==> config.mk <==
export PLATFORM = ihp-sg13g2
export DESIGN_NAME = thumb_mem_arbiter
export DESIGN_NICKNAME = d
export VERILOG_FILES = /design/src/rtl/thumb_mem_arbiter.sv
export SDC_FILE = /design/constraint.sdc
export NUM_CORES = 1
export LEC_CHECK = 0
export BUFFER_PORTS_ARGS = -buffer_cell sg13g2_buf_4
export CELL_PAD_IN_SITES_DETAIL_PLACEMENT = 2
export CELL_PAD_IN_SITES_GLOBAL_PLACEMENT = 2
export CORE_UTILIZATION = 32
export DETAILED_ROUTE_END_ITERATION = 10
export PLACE_DENSITY_LB_ADDON = 0.12
export SLEW_MARGIN = 20
export SYNTH_ARGS = -nofsm -noshare
export SYNTH_HDL_FRONTEND = slang
export SYNTH_SLANG_ARGS = --single-unit
==> constraint.sdc <==
create_clock -name clk -period 1.61 [get_ports clk]
set_input_delay 0.2415 -clock clk [delete_from_list [all_inputs] [get_ports clk]]
set_output_delay 0.2415 -clock clk [all_outputs]
set_load 0.02 [all_outputs]
==> src/rtl/thumb_mem_arbiter.sv <==
// Shares one slow 32-bit memory port between Thumb fetch and data ports.
// Optional round-robin arbitration when ARB_FAIR_EN is defined.
module thumb_mem_arbiter #(
  parameter int WAIT_CYCLES = 3,
  parameter int WORD_SIZE   = 32,
  parameter int HWORD_SIZE  = 16
) (
  input  logic                  clk,
  input  logic                  reset,
  input  logic                  read_instruction_n,
  input  logic [WORD_SIZE-1:0]  instruction_address,
  output logic [HWORD_SIZE-1:0] instruction,
  output logic                  instr_ready,
  input  logic                  read_data_n,
  input  logic                  write_data_n,
  input  logic [WORD_SIZE-1:0]  data_address,
  input  logic [WORD_SIZE-1:0]  data_wdata,
  output logic [WORD_SIZE-1:0]  data_rdata,
  output logic                  data_ready,
  output logic                  mem_read_n,
  output logic                  mem_write_n,
  output logic [WORD_SIZE-1:0]  mem_address,
  output logic [WORD_SIZE-1:0]  mem_wdata,
  input  logic [WORD_SIZE-1:0]  mem_rdata,
  output logic                  proto_err
);

  typedef enum logic [2:0] {
    IDLE,
    IFETCH,
    DREAD,
    DWRITE,
    TURN
  } state_t;

  localparam logic [3:0] WAIT_INIT = 4'(WAIT_CYCLES - 1);

  state_t     state;
  logic [3:0] count;
  logic       hw_sel;
  logic       instr_req;
  logic       data_req;
  logic       grant_data;
  logic       unused_addr_bits;

  assign instr_req = !read_instruction_n;
  assign data_req  = !read_data_n || !write_data_n;
  assign unused_addr_bits = ^{data_address[1:0],
                              instruction_address[0]};

`ifdef ARB_FAIR_EN
  logic last_data;
  // on contention the side not served last wins
  assign grant_data = data_req && (!instr_req || !last_data);
`else
  assign grant_data = data_req;
`endif

  always_ff @(posedge clk) begin
    if (reset) begin
      state       <= IDLE;
      count       <= '0;
      hw_sel      <= 1'b0;
      mem_read_n  <= 1'b1;
      mem_write_n <= 1'b1;
      mem_address <= '0;
      mem_wdata   <= '0;
      instruction <= '0;
      data_rdata  <= '0;
      instr_ready <= 1'b0;
      data_ready  <= 1'b0;
      proto_err   <= 1'b0;
`ifdef ARB_FAIR_EN
      last_data   <= 1'b0;
`endif
    end else begin
      instr_ready <= 1'b0;
      data_ready  <= 1'b0;
      if (!read_data_n && !write_data_n)
        proto_err <= 1'b1;
      unique case (state)
        IDLE: begin
          if (grant_data) begin
            mem_address <= {data_address[WORD_SIZE-1:2], 2'b00};
            count       <= WAIT_INIT;
`ifdef ARB_FAIR_EN
            last_data   <= 1'b1;
`endif
            if (!write_data_n) begin
              mem_wdata   <= data_wdata;
              mem_write_n <= 1'b0;
              state       <= DWRITE;
            end else begin
              mem_read_n  <= 1'b0;
              state       <= DREAD;
            end
          end else if (instr_req) begin
            mem_address <= {instruction_address[WORD_SIZE-1:2],
                            2'b00};
            hw_sel      <= instruction_address[1];
            count       <= WAIT_INIT;
            mem_read_n  <= 1'b0;
            state       <= IFETCH;
`ifdef ARB_FAIR_EN
            last_data   <= 1'b0;
`endif
          end
        end
        IFETCH, DREAD, DWRITE: begin
          if (count == 4'd0) begin
            mem_read_n  <= 1'b1;
            mem_write_n <= 1'b1;
            state       <= TURN;
            if (state == IFETCH) begin
              instr_ready <= 1'b1;
              instruction <= hw_sel
                ? mem_rdata[WORD_SIZE-1 -: HWORD_SIZE]
                : mem_rdata[HWORD_SIZE-1:0];
            end else begin
              data_ready <= 1'b1;
              if (state == DREAD)
                data_rdata <= mem_rdata;
            end
          end else begin
            count <= count - 4'd1;
          end
        end
        TURN: state <= IDLE;
        default: state <= IDLE;
      endcase
    end
  end

endmodule

### After elaboration in Yosys (flattened, before gate mapping)

Index checks and enable logic that the tools add are counted.

| word-level totals | value |
|---|---|
| register bits after elaboration | 125 |
| latch bits | 0 |
| RAM bits | 0 |
| bits in read-only memories | 0 |
| output and inout bits | 117 |
| memories kept | 0 |

| operators by class | value |
|---|---|
| $add $sub $neg | 1 |
| multiply operators | 0 |
| divide/modulo/power cells | 0 |
| order comparisons | 0 |
| equal/unequal tests | 10 |
| shifts and indexed selects | 0 |
| mux-type cells | 22 |
| bitwise gates (word level) | 6 |
| reduce and logical (&&, ||, !) cells | 18 |

Operators by type and width:

| cell | number |
|---|---|
| $mux 32 | 2 |
| $mux 16 | 1 |
| $mux 4 | 3 |
| $reduce_and 3->1 | 4 |
| $reduce_and 4->1 | 3 |
| $mux 1 | 9 |
| $mux 3 | 3 |
| $ne 2x2->1 const B | 4 |
| $pmux 4 s2 | 1 |
| $eq 3x2->1 const B | 2 |
| $ne 3x3->1 const B | 2 |
| $not 1->1 | 6 |
| $pmux 3 s2 | 1 |
| $reduce_or 3->1 | 2 |
| $logic_not 4->1 | 1 |
| $pmux 1 s2 | 2 |
| $reduce_and 2->1 | 2 |
| $sub 4x1->4 const B | 1 |
| $eq 3x1->1 const B | 1 |
| $logic_not 3->1 | 1 |
| $logic_not 1->1 | 2 |
| $ne 2x1->1 const B | 1 |
| $reduce_bool 2->1 | 1 |
| $logic_and 1x1->1 | 1 |
| $logic_or 1x1->1 | 1 |

### Depth between registers and ports, before layout

Gate-level depths: netlist (run 1).

| depth | value |
|---|---|
| depth after elaboration | 4 |
| gate-level depth with buffers | 8 |

### Least setup slack after synthesis (run 1)

OpenSTA, ideal clock, no wires.

| path | value |
|---|---|
| path type | register -> register |
| from | reg count[0] |
| to | reg data_rdata[10] |
| library setup time | 0.128 ns |
| arrival time | 1.070 ns |
| slack | 0.412 ns |
| cell stages (with the launch flop) | 8 |
| cells stage by stage | dfrbpq_1 > buf_8 > or4_1 > buf_4 > nor4_2 > buf_8 > nand2_2 > a21oi_2 |

| between the ends | value |
|---|---|
| longest elaborated chain between the ends | 2 |

Ends and longest elaborated chain:

| element | line | text |
|---|---|---|
| start, declared | 39 | `logic [3:0] count;` |
| start signal, assigned | 125 | `count <= count - 4'd1;` |
| $logic_not 4->1 | 110 | `if (count == 4'd0) begin` |
| $reduce_and 4->1 (no source line) | -- |  |
| end signal, assigned | 122 | `data_rdata <= mem_rdata;` |
| end, declared | 18 | `output logic [WORD_SIZE-1:0] data_rdata,` |

Every way passes these cells.
A chain may end at the register's enable or synchronous reset.

### Worst setup path in the final report (run 1)

| path | value |
|---|---|
| from | reg count[0] |
| to | reg data_rdata[24] |

The elaborated chain is that of the path after synthesis.

==> impl_results.md, run 1 <==
- First-pass GRT wire length: between 40000 and 50000 µm
- Setup bufs post-CTS: 0
- Sequential share of the synthesized area: a little under three fifths
- Final setup fails: 0
- Rows: 48
- Sw Share: roughly a quarter
- Share of power burned in registers: between 40% and 50%
- First-iteration detailed-routing DRC count: 141
- Total Power: roughly 12 mW
- Share of layout cells above drive strength 1: roughly 34%
- Max VDD drop: 0.0116 V
- Initial antenna violation count: 0
- Area contributors post-synth: dfrbpq_1, mux2_1, nand2_1, nor2_1, nor3_1
- Post-DP HPWL: between 20000 and 30000 µm
- Max Clk Rate: between 700 and 800 MHz
- NetSw: between 2 and 3 mW
- Reg2reg path depth: 5
- DRC errors left: 0
- Final hold viol count: 0
- Slowest stage delay, CP: ~340 ps
- Number of antenna-violating nets in the routed design: 0
- H-tree Lvls: 5
- Worst Hold Class: input port to flip-flop
- Root Driver: buf_8
- Routed WL: around 32000 µm
- Crit-path max FO: 8
- Nets: around 1200
- Most common cell on crit path: or4_1
- Post-synthesis cell type count: 31
- LEAKAGE: 1130 nW
- Final period util: 86.6%
- Hold path depth: 3
- Most used routing layer: Metal2
- Die ar.: roughly 0.048 mm²
- Setup crit start kind: flip-flop
- Mapped Area: roughly 0.011 mm²
- Final Max Slew Viols: 0
- GR Util All Layers: 8.83%
- Count leader, synth: dfrbpq_1
- Drt wl/cell: roughly 30 µm
- RR Endpoint: data_rdata[24]
- RSZ-0062 raised after global routing: no
- Tap Cells: 0
- Die extent in x: approximately 220 µm
- Max-fanout violation count: 1
- Setup TNS: 0 ps
- CP Capture Type: flip-flop
- Cell taking the most area after synthesis: dfrbpq_1
- Final Wtd Congestion: 0.604
- Kind of critical path: flip-flop to flip-flop
- Critical Path AT: 1640 ps
- Max Buffers Root-to-Sink: 3
- Detailed Routing Iterations Pass 1: 4
- Hold-fix buffers, CTS: 0
- Area Overhead vs Synth: 58.5%
- Routing usage on Metal2: approximately 22%
- Synth top area share: 56.0%
- CP cell instances: or4_1 > or4_1 > buf_1 > nand2_1 > a21oi_2
- Worst skew pair latency: 370 ps
- Metal3 usage: between 10% and 20%
- Initial core utilization: 32.4%
- Cell Int Power: 9.16 mW
- Post-layout min period: ~1400 ps
- Congestion Overflow GR: 0
- Clk pwr share: about a third
- Antenna diodes: 0
- Combinational group share of total power: approximately 23%
- TritonCTS Buffers: slightly below 50
- Reg2reg start: count[0]
- Grt Metal4 use: less than 1%
- Place WS: slightly above 200 ps
- Worst Setup EP: data_rdata[24]
- CTS tree: done
- Final Hold Slack: around 44 ps
- Flop2flop setup slack: 220 ps
- Crit-path slowest cell: or4_1
- Vias/cell: between 5 and 6
- Status: finished with violations
- Synth cell count leaders: dfrbpq_1, nand2_1, nor2_1
- Syn Area/Cell: about 18 µm²
- Number of global-route vias before repair: about 6200
- Failing checks: fanout limit
- Clock sinks: approximately 120
- Seq cells post-synth: roughly 120
- Post-route setup slack: roughly 220 ps
- Gates resized, CTS repair: 0
- Post-Synthesis Cells: a little over 600
- # IOs: 250
- Synth Flop Type: dfrbpq_1
- CTS clock-pin slew for the worst setup and hold paths: 20 ps
- Slew HR: roughly 86%
- Core Area: 0.0332 mm²
- Worst-Margin Slew: roughly 350 ps
- Die height: roughly 220 µm
- PD cells: 711 mW/mm²
- Via Count: approximately 5400
- MaxCap Viol Count: 0
- Clock Skews: approximately 17 ps
- CP startpoint: count[0]
- Largest net degree at the start of global routing: 17
- Synth warnings: 1
- Worst Path Required: 1850 ps
- Port Buffers: about 240
[state kept, by name, indices dropped and copies added (netlist names), 3 cells and up]
register and cells:
count 4, data_rdata 32, instruction 16, mem_address 30, mem_wdata 32, state 3
[power by group through the flow]
stage               Combinational, mW  Sequential (mW)  Clock (mW)
floorplan                        1.22             5.48           0
global placement                 2.68             5.24           0
detailed placement               2.78             5.28           0
CTS                              2.80             5.25        4.17
global route                     3.06             5.29        4.34
finish                           2.78             5.23        4.12
[worst max-delay path: cells and delay by family, from the launching register on]
kind	cells	cell delay [ps]
simple gates	3	780
flops	1	230
buf+inv	1	200
compound gates	1	70
[cells by family after synthesis]
group / count (synthesis) / share of synthesized area (%)
AO/OA/AOI/OAI: 78 / 8.21
XOR/XNOR: 1 / 0.135
buffers and inverters: 57 / 4.68
flip-flops: 123 / 56.0
multiplexers: 47 / 7.92
other: 2 / 0.135
AND/OR/NAND/NOR: 300 / 23.0
[how the worst min path moves through the flow]
stage	to	from	slack [ps]
6_report	data_rdata[8]	mem_rdata[8]	40
5_1_grt	mem_wdata[23]	data_wdata[23]	-3
4_1_cts	data_rdata[29]	mem_rdata[29]	10
3_5_place_dp	mem_wdata[31]	mem_wdata[31]	290
3_3_place_gp	proto_err	proto_err	280
2_1_floorplan	count[3]	count[3]	280
[cells in the final DEF, fill, tap and decap left out, types with 2 or more instances in the layout]
cell type	instances
dfrbpq_1	123
buf_4	244
a21oi_1	41
nand2_1	104
tielo	2
nor2_1	97
nand2_2	30
or4_1	2
buf_2	8
buf_1	57
dlygate4sd3_1	18
nand3b_1	2
tiehi	123
mux2_1	47
o21ai_1	3
nor3_2	2
buf_16	16
nand3_1	3
nor4_1	3
nor3_1	49
buf_8	34
inv_1	11
a22oi_1	2
a21oi_2	30
and2_1	3
[through the flow]
step,instance area [µm²],cells,utilization [%]
floorplan,11700,731,-
global placement,15200,990,45.9
detailed placement,15200,990,45.9
CTS,16800,1044,50.5
global route,17100,1062,51.4
finish,17100,1062,51.4
[layer usage]
layer	wire length (µm)	up-vias
Metal1	-	2904
Metal2	17700	2477
Metal3	13700	27
Metal4	259	0
Metal5	0	-
[cell type report]
type                            count  area [µm²]
Clock buffer                       49        1500
Tie cell                          125         907
Sequential cell                   123        6030
Clock inverter                      5        27.2
Multi-Input combinational cell    426        4220
Timing Repair Buffer              328        4350
Inverter                            6        32.7
Fill cell                        2032       16100
(Power assumes the default switching activity.)
==> run 2, diff against run 1 <==
- MAX_ROUTING_LAYER: not set -> Metal4
==> run 2 against run 1 <==
  * The flow still finishes with violations (fanout limit)
  * Cell count decreased by 1.7%
  * Combinational power about the same
  * Die area unchanged
  * Highest routed layer unchanged
  * Global-route usage increased by 3.4 points
  * Clock power about the same
  * Non-clock buffer count decreased by 18
  * Clock skew decreased by 8.5 ps
  * Register-to-register slack about the same
==> impl_results.md, run 2 (same netlist as run 1, synthesis figures left out) <==
- Status: finished with violations (unchanged)
- Failing checks: fanout limit (unchanged)
- Final Max Slew Viols: 0 (unchanged)
- Max-fanout violation count: 1 (unchanged)
- Rows: 48 (unchanged)
- Hold-fix buffers, CTS: 0 (unchanged)
- Via Count: 5321 (was 5408)
- Metal3 usage: 13.6% (was 13.8%)
- WL Metal2: 17500 µm (was 17700 µm)
- Fillers: 2064 (was 2032)
- Clock Skews: 8.52 ps (was 17.1 ps)
- First-pass GRT wire length: 47400 µm (was 47300 µm)
- Critical Path AT: 1650 ps (was 1640 ps)
- PD cells: 721 mW/mm² (was 711 mW/mm²)
- Worst skew pair latency: 370 ps (about the same)
- Metal3 WL post-DR: 13600 µm (was 13700 µm)
- Routing usage on Metal2: 22.6% (was 22.5%)
- RSZ-0062 raised after global routing: no (unchanged)
- Gates resized, CTS repair: 0 (unchanged)
- TritonCTS Buffers: 49 (unchanged)
- Fin cells: 1044 (was 1062)
- Final period util: 87.4% (was 86.6%)
- H-tree Lvls: 5 (unchanged)
- DR WL Metal4: 72 µm (was 259 µm)
- Most used routing layer: Metal2 (unchanged)
- CTS clock-pin slew for the worst setup and hold paths: 20 ps (about the same)
- Cells after DPL: 990 (unchanged)
- Share of layout cells above drive strength 1: 35.0% (was 34.4%)
- Detailed Routing Iterations Pass 1: 4 (unchanged)
- First-iteration detailed-routing DRC count: 133 (was 141)
- Port Buffers: 244 (unchanged)
- Setup crit start kind: flip-flop (unchanged)
- Max Clk Rate: 711 MHz (was 717 MHz)
- Setup bufs post-CTS: 0 (unchanged)
- Combinational group share of total power: 22.7% (was 22.9%)
- Reg2reg start: count[0] (unchanged)
- Number of global-route vias before repair: 6231 (was 6188)
- Share of power burned in registers: 43.3% (was 43.1%)
- Die extent in x: 218 µm (unchanged)
- Max VDD drop: 0.0116 V (about the same)
- Post-layout util: 50.5% (was 51.4%)
- Final Hold Slack: 42.8 ps (was 43.6 ps)
- Root Driver: buf_8 (unchanged)
- Flop2flop setup slack: 200 ps (was 220 ps)
- Final Wtd Congestion: 0.761 (was 0.604)
- Sw Share: 24.5% (about the same)
- Drt wl/cell: 29.8 µm (about the same)
- Setup TNS: 0 ps (unchanged)
- Grt Metal4 use: 0.0277% (unchanged)
- Crit-path max FO: 8 (unchanged)
- NetSw: 2.96 mW (was 2.98 mW)
- MaxCap Viol Count: 0 (unchanged)
- Clk pwr share: 34.0% (was 33.9%)
- Routed WL: 31200 µm (was 31700 µm)
- Slew HR: 86.3% (was 86.1%)
- Kind of critical path: flip-flop to flip-flop (unchanged)
- HP Start: mem_rdata[8] (unchanged)
- Initial antenna violation count: 0 (unchanged)
- Final hold viol count: 0 (unchanged)
- Cell Int Power: 9.14 mW (was 9.16 mW)
- Most frequent cells in the layout: buf_4, dfrbpq_1, tiehi (unchanged)
- Nets: 1174 (was 1192)
- Biggest regs: data_rdata: 32 flops, mem_wdata: 32 flops, mem_address: 30 flops (unchanged)
- Worst Hold Class: input port to flip-flop (unchanged)
- Worst Path Required: 1850 ps (about the same)
- Largest net degree at the start of global routing: 17 (unchanged)
- Antenna diodes: 0 (unchanged)
- CTS tree: done (unchanged)
- # IOs: 250 (unchanged)
- LEAKAGE: 1140 nW (was 1130 nW)
- CP Capture Type: flip-flop (unchanged)
- Area Overhead vs Synth: 55.8% (was 58.5%)
- Vias/cell: 5.10 (was 5.09)
- Max Buffers Root-to-Sink: 3 (unchanged)
- DRC errors left: 0 (unchanged)
- Core Area: 0.0332 mm² (unchanged)
- Worst-Margin Slew: 344 ps (was 348 ps)
- Post-layout min period: 1410 ps (was 1390 ps)
- GR Util All Layers: 12.2% (was 8.83%)
- Final setup fails: 0 (unchanged)
- Commonest non-fill, non-tap cell in the layout: buf_4 (unchanged)
- Initial core utilization: 32.4% (unchanged)
- Number of antenna-violating nets in the routed design: 0 (unchanged)
- Tap Cells: 0 (unchanged)
- CP startpoint: count[0] (unchanged)
- Congestion Overflow GR: 0 (unchanged)
- Die height: 218 µm (unchanged)
- Die ar.: 0.0477 mm² (unchanged)
- Clock sinks: 123 (unchanged)
- Post-DP HPWL: 25700 µm (unchanged)
run 2: worst paths after layout:
| kind | endpoint | depth (start not counted) |
|---|---|---|
| worst max-delay path | data_rdata[24] | 5 |
| worst min-delay path | data_rdata[8] | 3 |
| worst max register to register | data_rdata[24] | 5 |
| worst min register to register | proto_err | 2 |
run 2: cell type report:
class	instances	area [µm²]	share of cell area, %
tie	125	907	5.41
sequential	123	6030	35.9
clock buffer	49	1500	8.97
clock inverter	5	27.2	0.162
timing repair buffer	310	4050	24.2
multi-input combinational	426	4220	25.2
inverter	6	32.7	0.195
run 2: stage by stage:
step           total power [mW]  instance area, µm²  setup slack (ps)
4_1_cts                    12.2               16800               199
2_1_floorplan              6.70               11700               412
6_report                   12.1               16800               203
3_3_place_gp               7.92               15200               267
3_5_place_dp               8.05               15200               204
5_1_grt                    12.6               16800              78.7
run 2: metal layers:
layer	vias to the layer above	share of wire [%]
Metal1	2868	-
Metal2	2431	56
Metal3	22	44
Metal4	0	0.23
Metal5	-	0
run 2: worst max-delay path, cell delays in order (launching register included):
cell,delay (ps)
dfrbpq_1,230
or4_1,340
or4_1,330
buf_1,210
nand2_1,110
a21oi_2,70
run 2: power by group through the flow:
stage	clock network, mW	logic (mW)	registers [mW]
2_1_floorplan	0	1.22	5.48
3_3_place_gp	0	2.68	5.24
3_5_place_dp	0	2.78	5.28
4_1_cts	4.17	2.80	5.25
5_1_grt	4.32	3.02	5.29
6_report	4.12	2.75	5.23
==> run 3, diff against run 2 <==
- ABC_AREA: not set -> 1
- CORE_UTILIZATION: 32 -> 31
==> run 3 against run 2 <==
  * The flow still finishes with violations (fanout limit)
  * Clock-buffer cell count is the same
  * First-iteration DRC count increased by 57%
  * Core utilization fell by 1.1 points
  * Highest routed layer unchanged
==> impl_results.md, run 3 <==
- Status: finished with violations (unchanged)
- Failing checks: fanout limit (unchanged)
- First-pass GRT wire length: 47500 µm (was 47400 µm)
- Register area: 0.00603 mm² (unchanged)
- Most frequent cells in the layout: buf_4, dfrbpq_1, tiehi (unchanged)
- PD cells: 840 mW/mm² (was 721 mW/mm²)
- Rows: 48 (unchanged)
- Gates resized, CTS repair: 0 (unchanged)
- Detailed Routing Iterations Pass 1: 4 (unchanged)
- Biggest regs: data_rdata: 32 flops, mem_wdata: 32 flops, mem_address: 30 flops (unchanged)
- Worst-Margin Slew: 264 ps (was 344 ps)
- Synth Flop Type: dfrbpq_1 (unchanged)
- Number of global-route vias before repair: 6598 (was 6231)
- CTS tree: done (unchanged)
- TritonCTS Buffers: 49 (unchanged)
- Mapped Area: 0.0107 mm² (was 0.0108 mm²)
- Antenna diodes: 0 (unchanged)
- Share of layout cells above drive strength 1: 28.5% (was 35.0%)
- Fillers: 2147 (was 2064)
- Clock Skews: 8.12 ps (was 8.52 ps)
- CP startpoint: count[0] (unchanged)
- RSZ-0062 raised after global routing: no (unchanged)
- H-tree Lvls: 5 (unchanged)
- Drt wl/cell: 28.2 µm (was 29.8 µm)
- Multi-input gate area: 0.00373 mm² (was 0.00422 mm²)
- Setup bufs post-CTS: 0 (unchanged)
- Initial antenna violation count: 0 (unchanged)
- Cell taking the most area after synthesis: dfrbpq_1 (unchanged)
- Largest net degree at the start of global routing: 17 (unchanged)
- Initial core utilization: 31.8% (was 32.4%)
- Synth warnings: 1 (unchanged)
- GR Util All Layers: 12.1% (was 12.2%)
- Critical Path AT: 1510 ps (was 1650 ps)
- Die ar.: 0.0487 mm² (was 0.0477 mm²)
- Slew HR: 89.5% (was 86.3%)
- CP Capture Type: flip-flop (unchanged)
- LEAKAGE: 1170 nW (was 1140 nW)
- Reg2reg start: count[0] (unchanged)
- Root Driver: buf_8 (unchanged)
- Max VDD drop: 0.0172 V (was 0.0116 V)
- Synth top area share: 56.4% (was 56.0%)
- Post-DP HPWL: 25200 µm (was 25700 µm)
- Max Buffers Root-to-Sink: 3 (unchanged)
- Kind of critical path: flip-flop to flip-flop (unchanged)
- Total Power: 14.0 mW (was 12.1 mW)
- MaxCap Viol Count: 0 (unchanged)
- Crit-path max FO: 8 (unchanged)
- Routed WL: 30900 µm (was 31200 µm)
- Worst Path Required: 1830 ps (was 1850 ps)
- Worst Setup EP: data_rdata[29] (was data_rdata[24])
- Tap Cells: 0 (unchanged)
- Die extent in x: 221 µm (was 218 µm)
- Final Wtd Congestion: 0.723 (was 0.761)
- Synth cell count leaders: dfrbpq_1, a21oi_1, o21ai_1 (was dfrbpq_1, nand2_1, nor2_1)
- Via Count: 5500 (was 5321)
- RR Endpoint: data_rdata[29] (was data_rdata[24])
- Area contributors post-synth: dfrbpq_1, a21oi_1, o21ai_1, nor3_1, nor2b_1 (was dfrbpq_1, mux2_1, nand2_1, nor2_1, nor3_1)
- Hold-fix buffers, CTS: 0 (unchanged)
- Seq cells post-synth: 123 (unchanged)
- HP Start: data_wdata[18] (was mem_rdata[8])
- Post-synthesis cell type count: 24 (was 31)
- Syn Area/Cell: 16.5 µm² (was 17.7 µm²)
- Number of antenna-violating nets in the routed design: 0 (unchanged)
- Congestion Overflow GR: 0 (unchanged)
- Sequential share of the synthesized area: 56.4% (was 56.0%)
- Worst skew pair latency: 370 ps (about the same)
- CTS clock-pin slew for the worst setup and hold paths: 20 ps (about the same)
- Post-Synthesis Cells: 647 (was 608)
- Area Overhead vs Synth: 55.8% (about the same)
- Final setup fails: 0 (unchanged)
- Clock sinks: 123 (unchanged)
- DRC errors left: 0 (unchanged)
- # IOs: 250 (unchanged)
- Worst Hold Class: input port to flip-flop (unchanged)
- Setup crit start kind: flip-flop (unchanged)
- Post-layout min period: 1280 ps (was 1410 ps)
- Flop2flop setup slack: 330 ps (was 200 ps)
- Final period util: 79.8% (was 87.4%)
- Reg2reg path depth: 6 (was 5)
- Commonest non-fill, non-tap cell in the layout: buf_4 (unchanged)
- Final Max Slew Viols: 0 (unchanged)
- Post-layout util: 49.5% (was 50.5%)
- Core Area: 0.0336 mm² (was 0.0332 mm²)
- Vias/cell: 5.02 (was 5.10)
- Nets: 1225 (was 1174)
- Final hold viol count: 0 (unchanged)
- Max Clk Rate: 778 MHz (was 711 MHz)
- First-iteration detailed-routing DRC count: 209 (was 133)
- Count leader, synth: dfrbpq_1 (unchanged)
- Port Buffers: 244 (unchanged)
- Die height: 221 µm (was 218 µm)
- Max-fanout violation count: 1 (unchanged)
- Setup TNS: 0 ps (unchanged)
## run 3: worst max-delay path, cell delays in order (launching register included)
cell and delay [ps]:
dfrbpq_1 220, nor2_2 80, nand3_1 180, nor2_2 280, buf_1 210, nor2_1 60, nor3_1 110
## run 3: worst min-delay path by stage
stage                          endpoint  slack [ps]  depth (start not counted)
after floorplan                count[3]         290                          2
after global placement    mem_wdata[29]         280                          2
after detailed placement   mem_wdata[4]         280                          2
after CTS                 mem_wdata[18]          40                          3
after global routing      mem_wdata[18]          50                          3
final                     mem_wdata[18]          80                          3
## run 3: routing by layer
| metal | global-route usage, % | wire, µm | up-vias |
|---|---|---|---|
| Metal1 | - | - | 3035 |
| Metal2 | 21.1 | 16500 | 2441 |
| Metal3 | 14.5 | 14300 | 24 |
| Metal4 | 0 | 88 | 0 |
| Metal5 | - | 0 | - |
## run 3: kinds of logic (layout without fill, tap and decap cells)
logic type,Yosys count,count (layout),synth area share (%)
other,2,125,0.136
buffers and inverters,100,425,8.48
flip-flops,123,123,56.4
AND/OR/NAND/NOR,226,226,18.2
AO/OA/AOI/OAI,195,195,16.6
XOR/XNOR,1,1,0.136
## run 3: power breakdown
| part | internal [mW] | switching, mW | total (mW) |
|---|---|---|---|
| clock | 2.95 | 1.18 | 4.13 |
| combinational | 1.71 | 2.17 | 3.88 |
| sequential | 5.55 | 0.400 | 5.95 |
| total | 10.2 | 3.75 | 14.0 |
## run 3: final cells by class
cell class	instances	area share, %
Sequential cell	123	36.2
Clock inverter	5	0.164
Tie cell	125	5.45
Timing Repair Buffer	326	25.2
Clock buffer	49	9.04
Inverter	45	1.48
Multi-Input combinational cell	422	22.4
## run 3: metrics by stage
stage,instances,setup slack (ps),hold WS [ps],cell area (µm²)
4_1_cts,1095,277,40.7,16600
2_1_floorplan,770,675,294,11600
5_1_grt,1095,113,52.3,16600
3_3_place_gp,1041,345,279,15100
6_report,1095,325,82.0,16600
3_5_place_dp,1041,307,283,15100
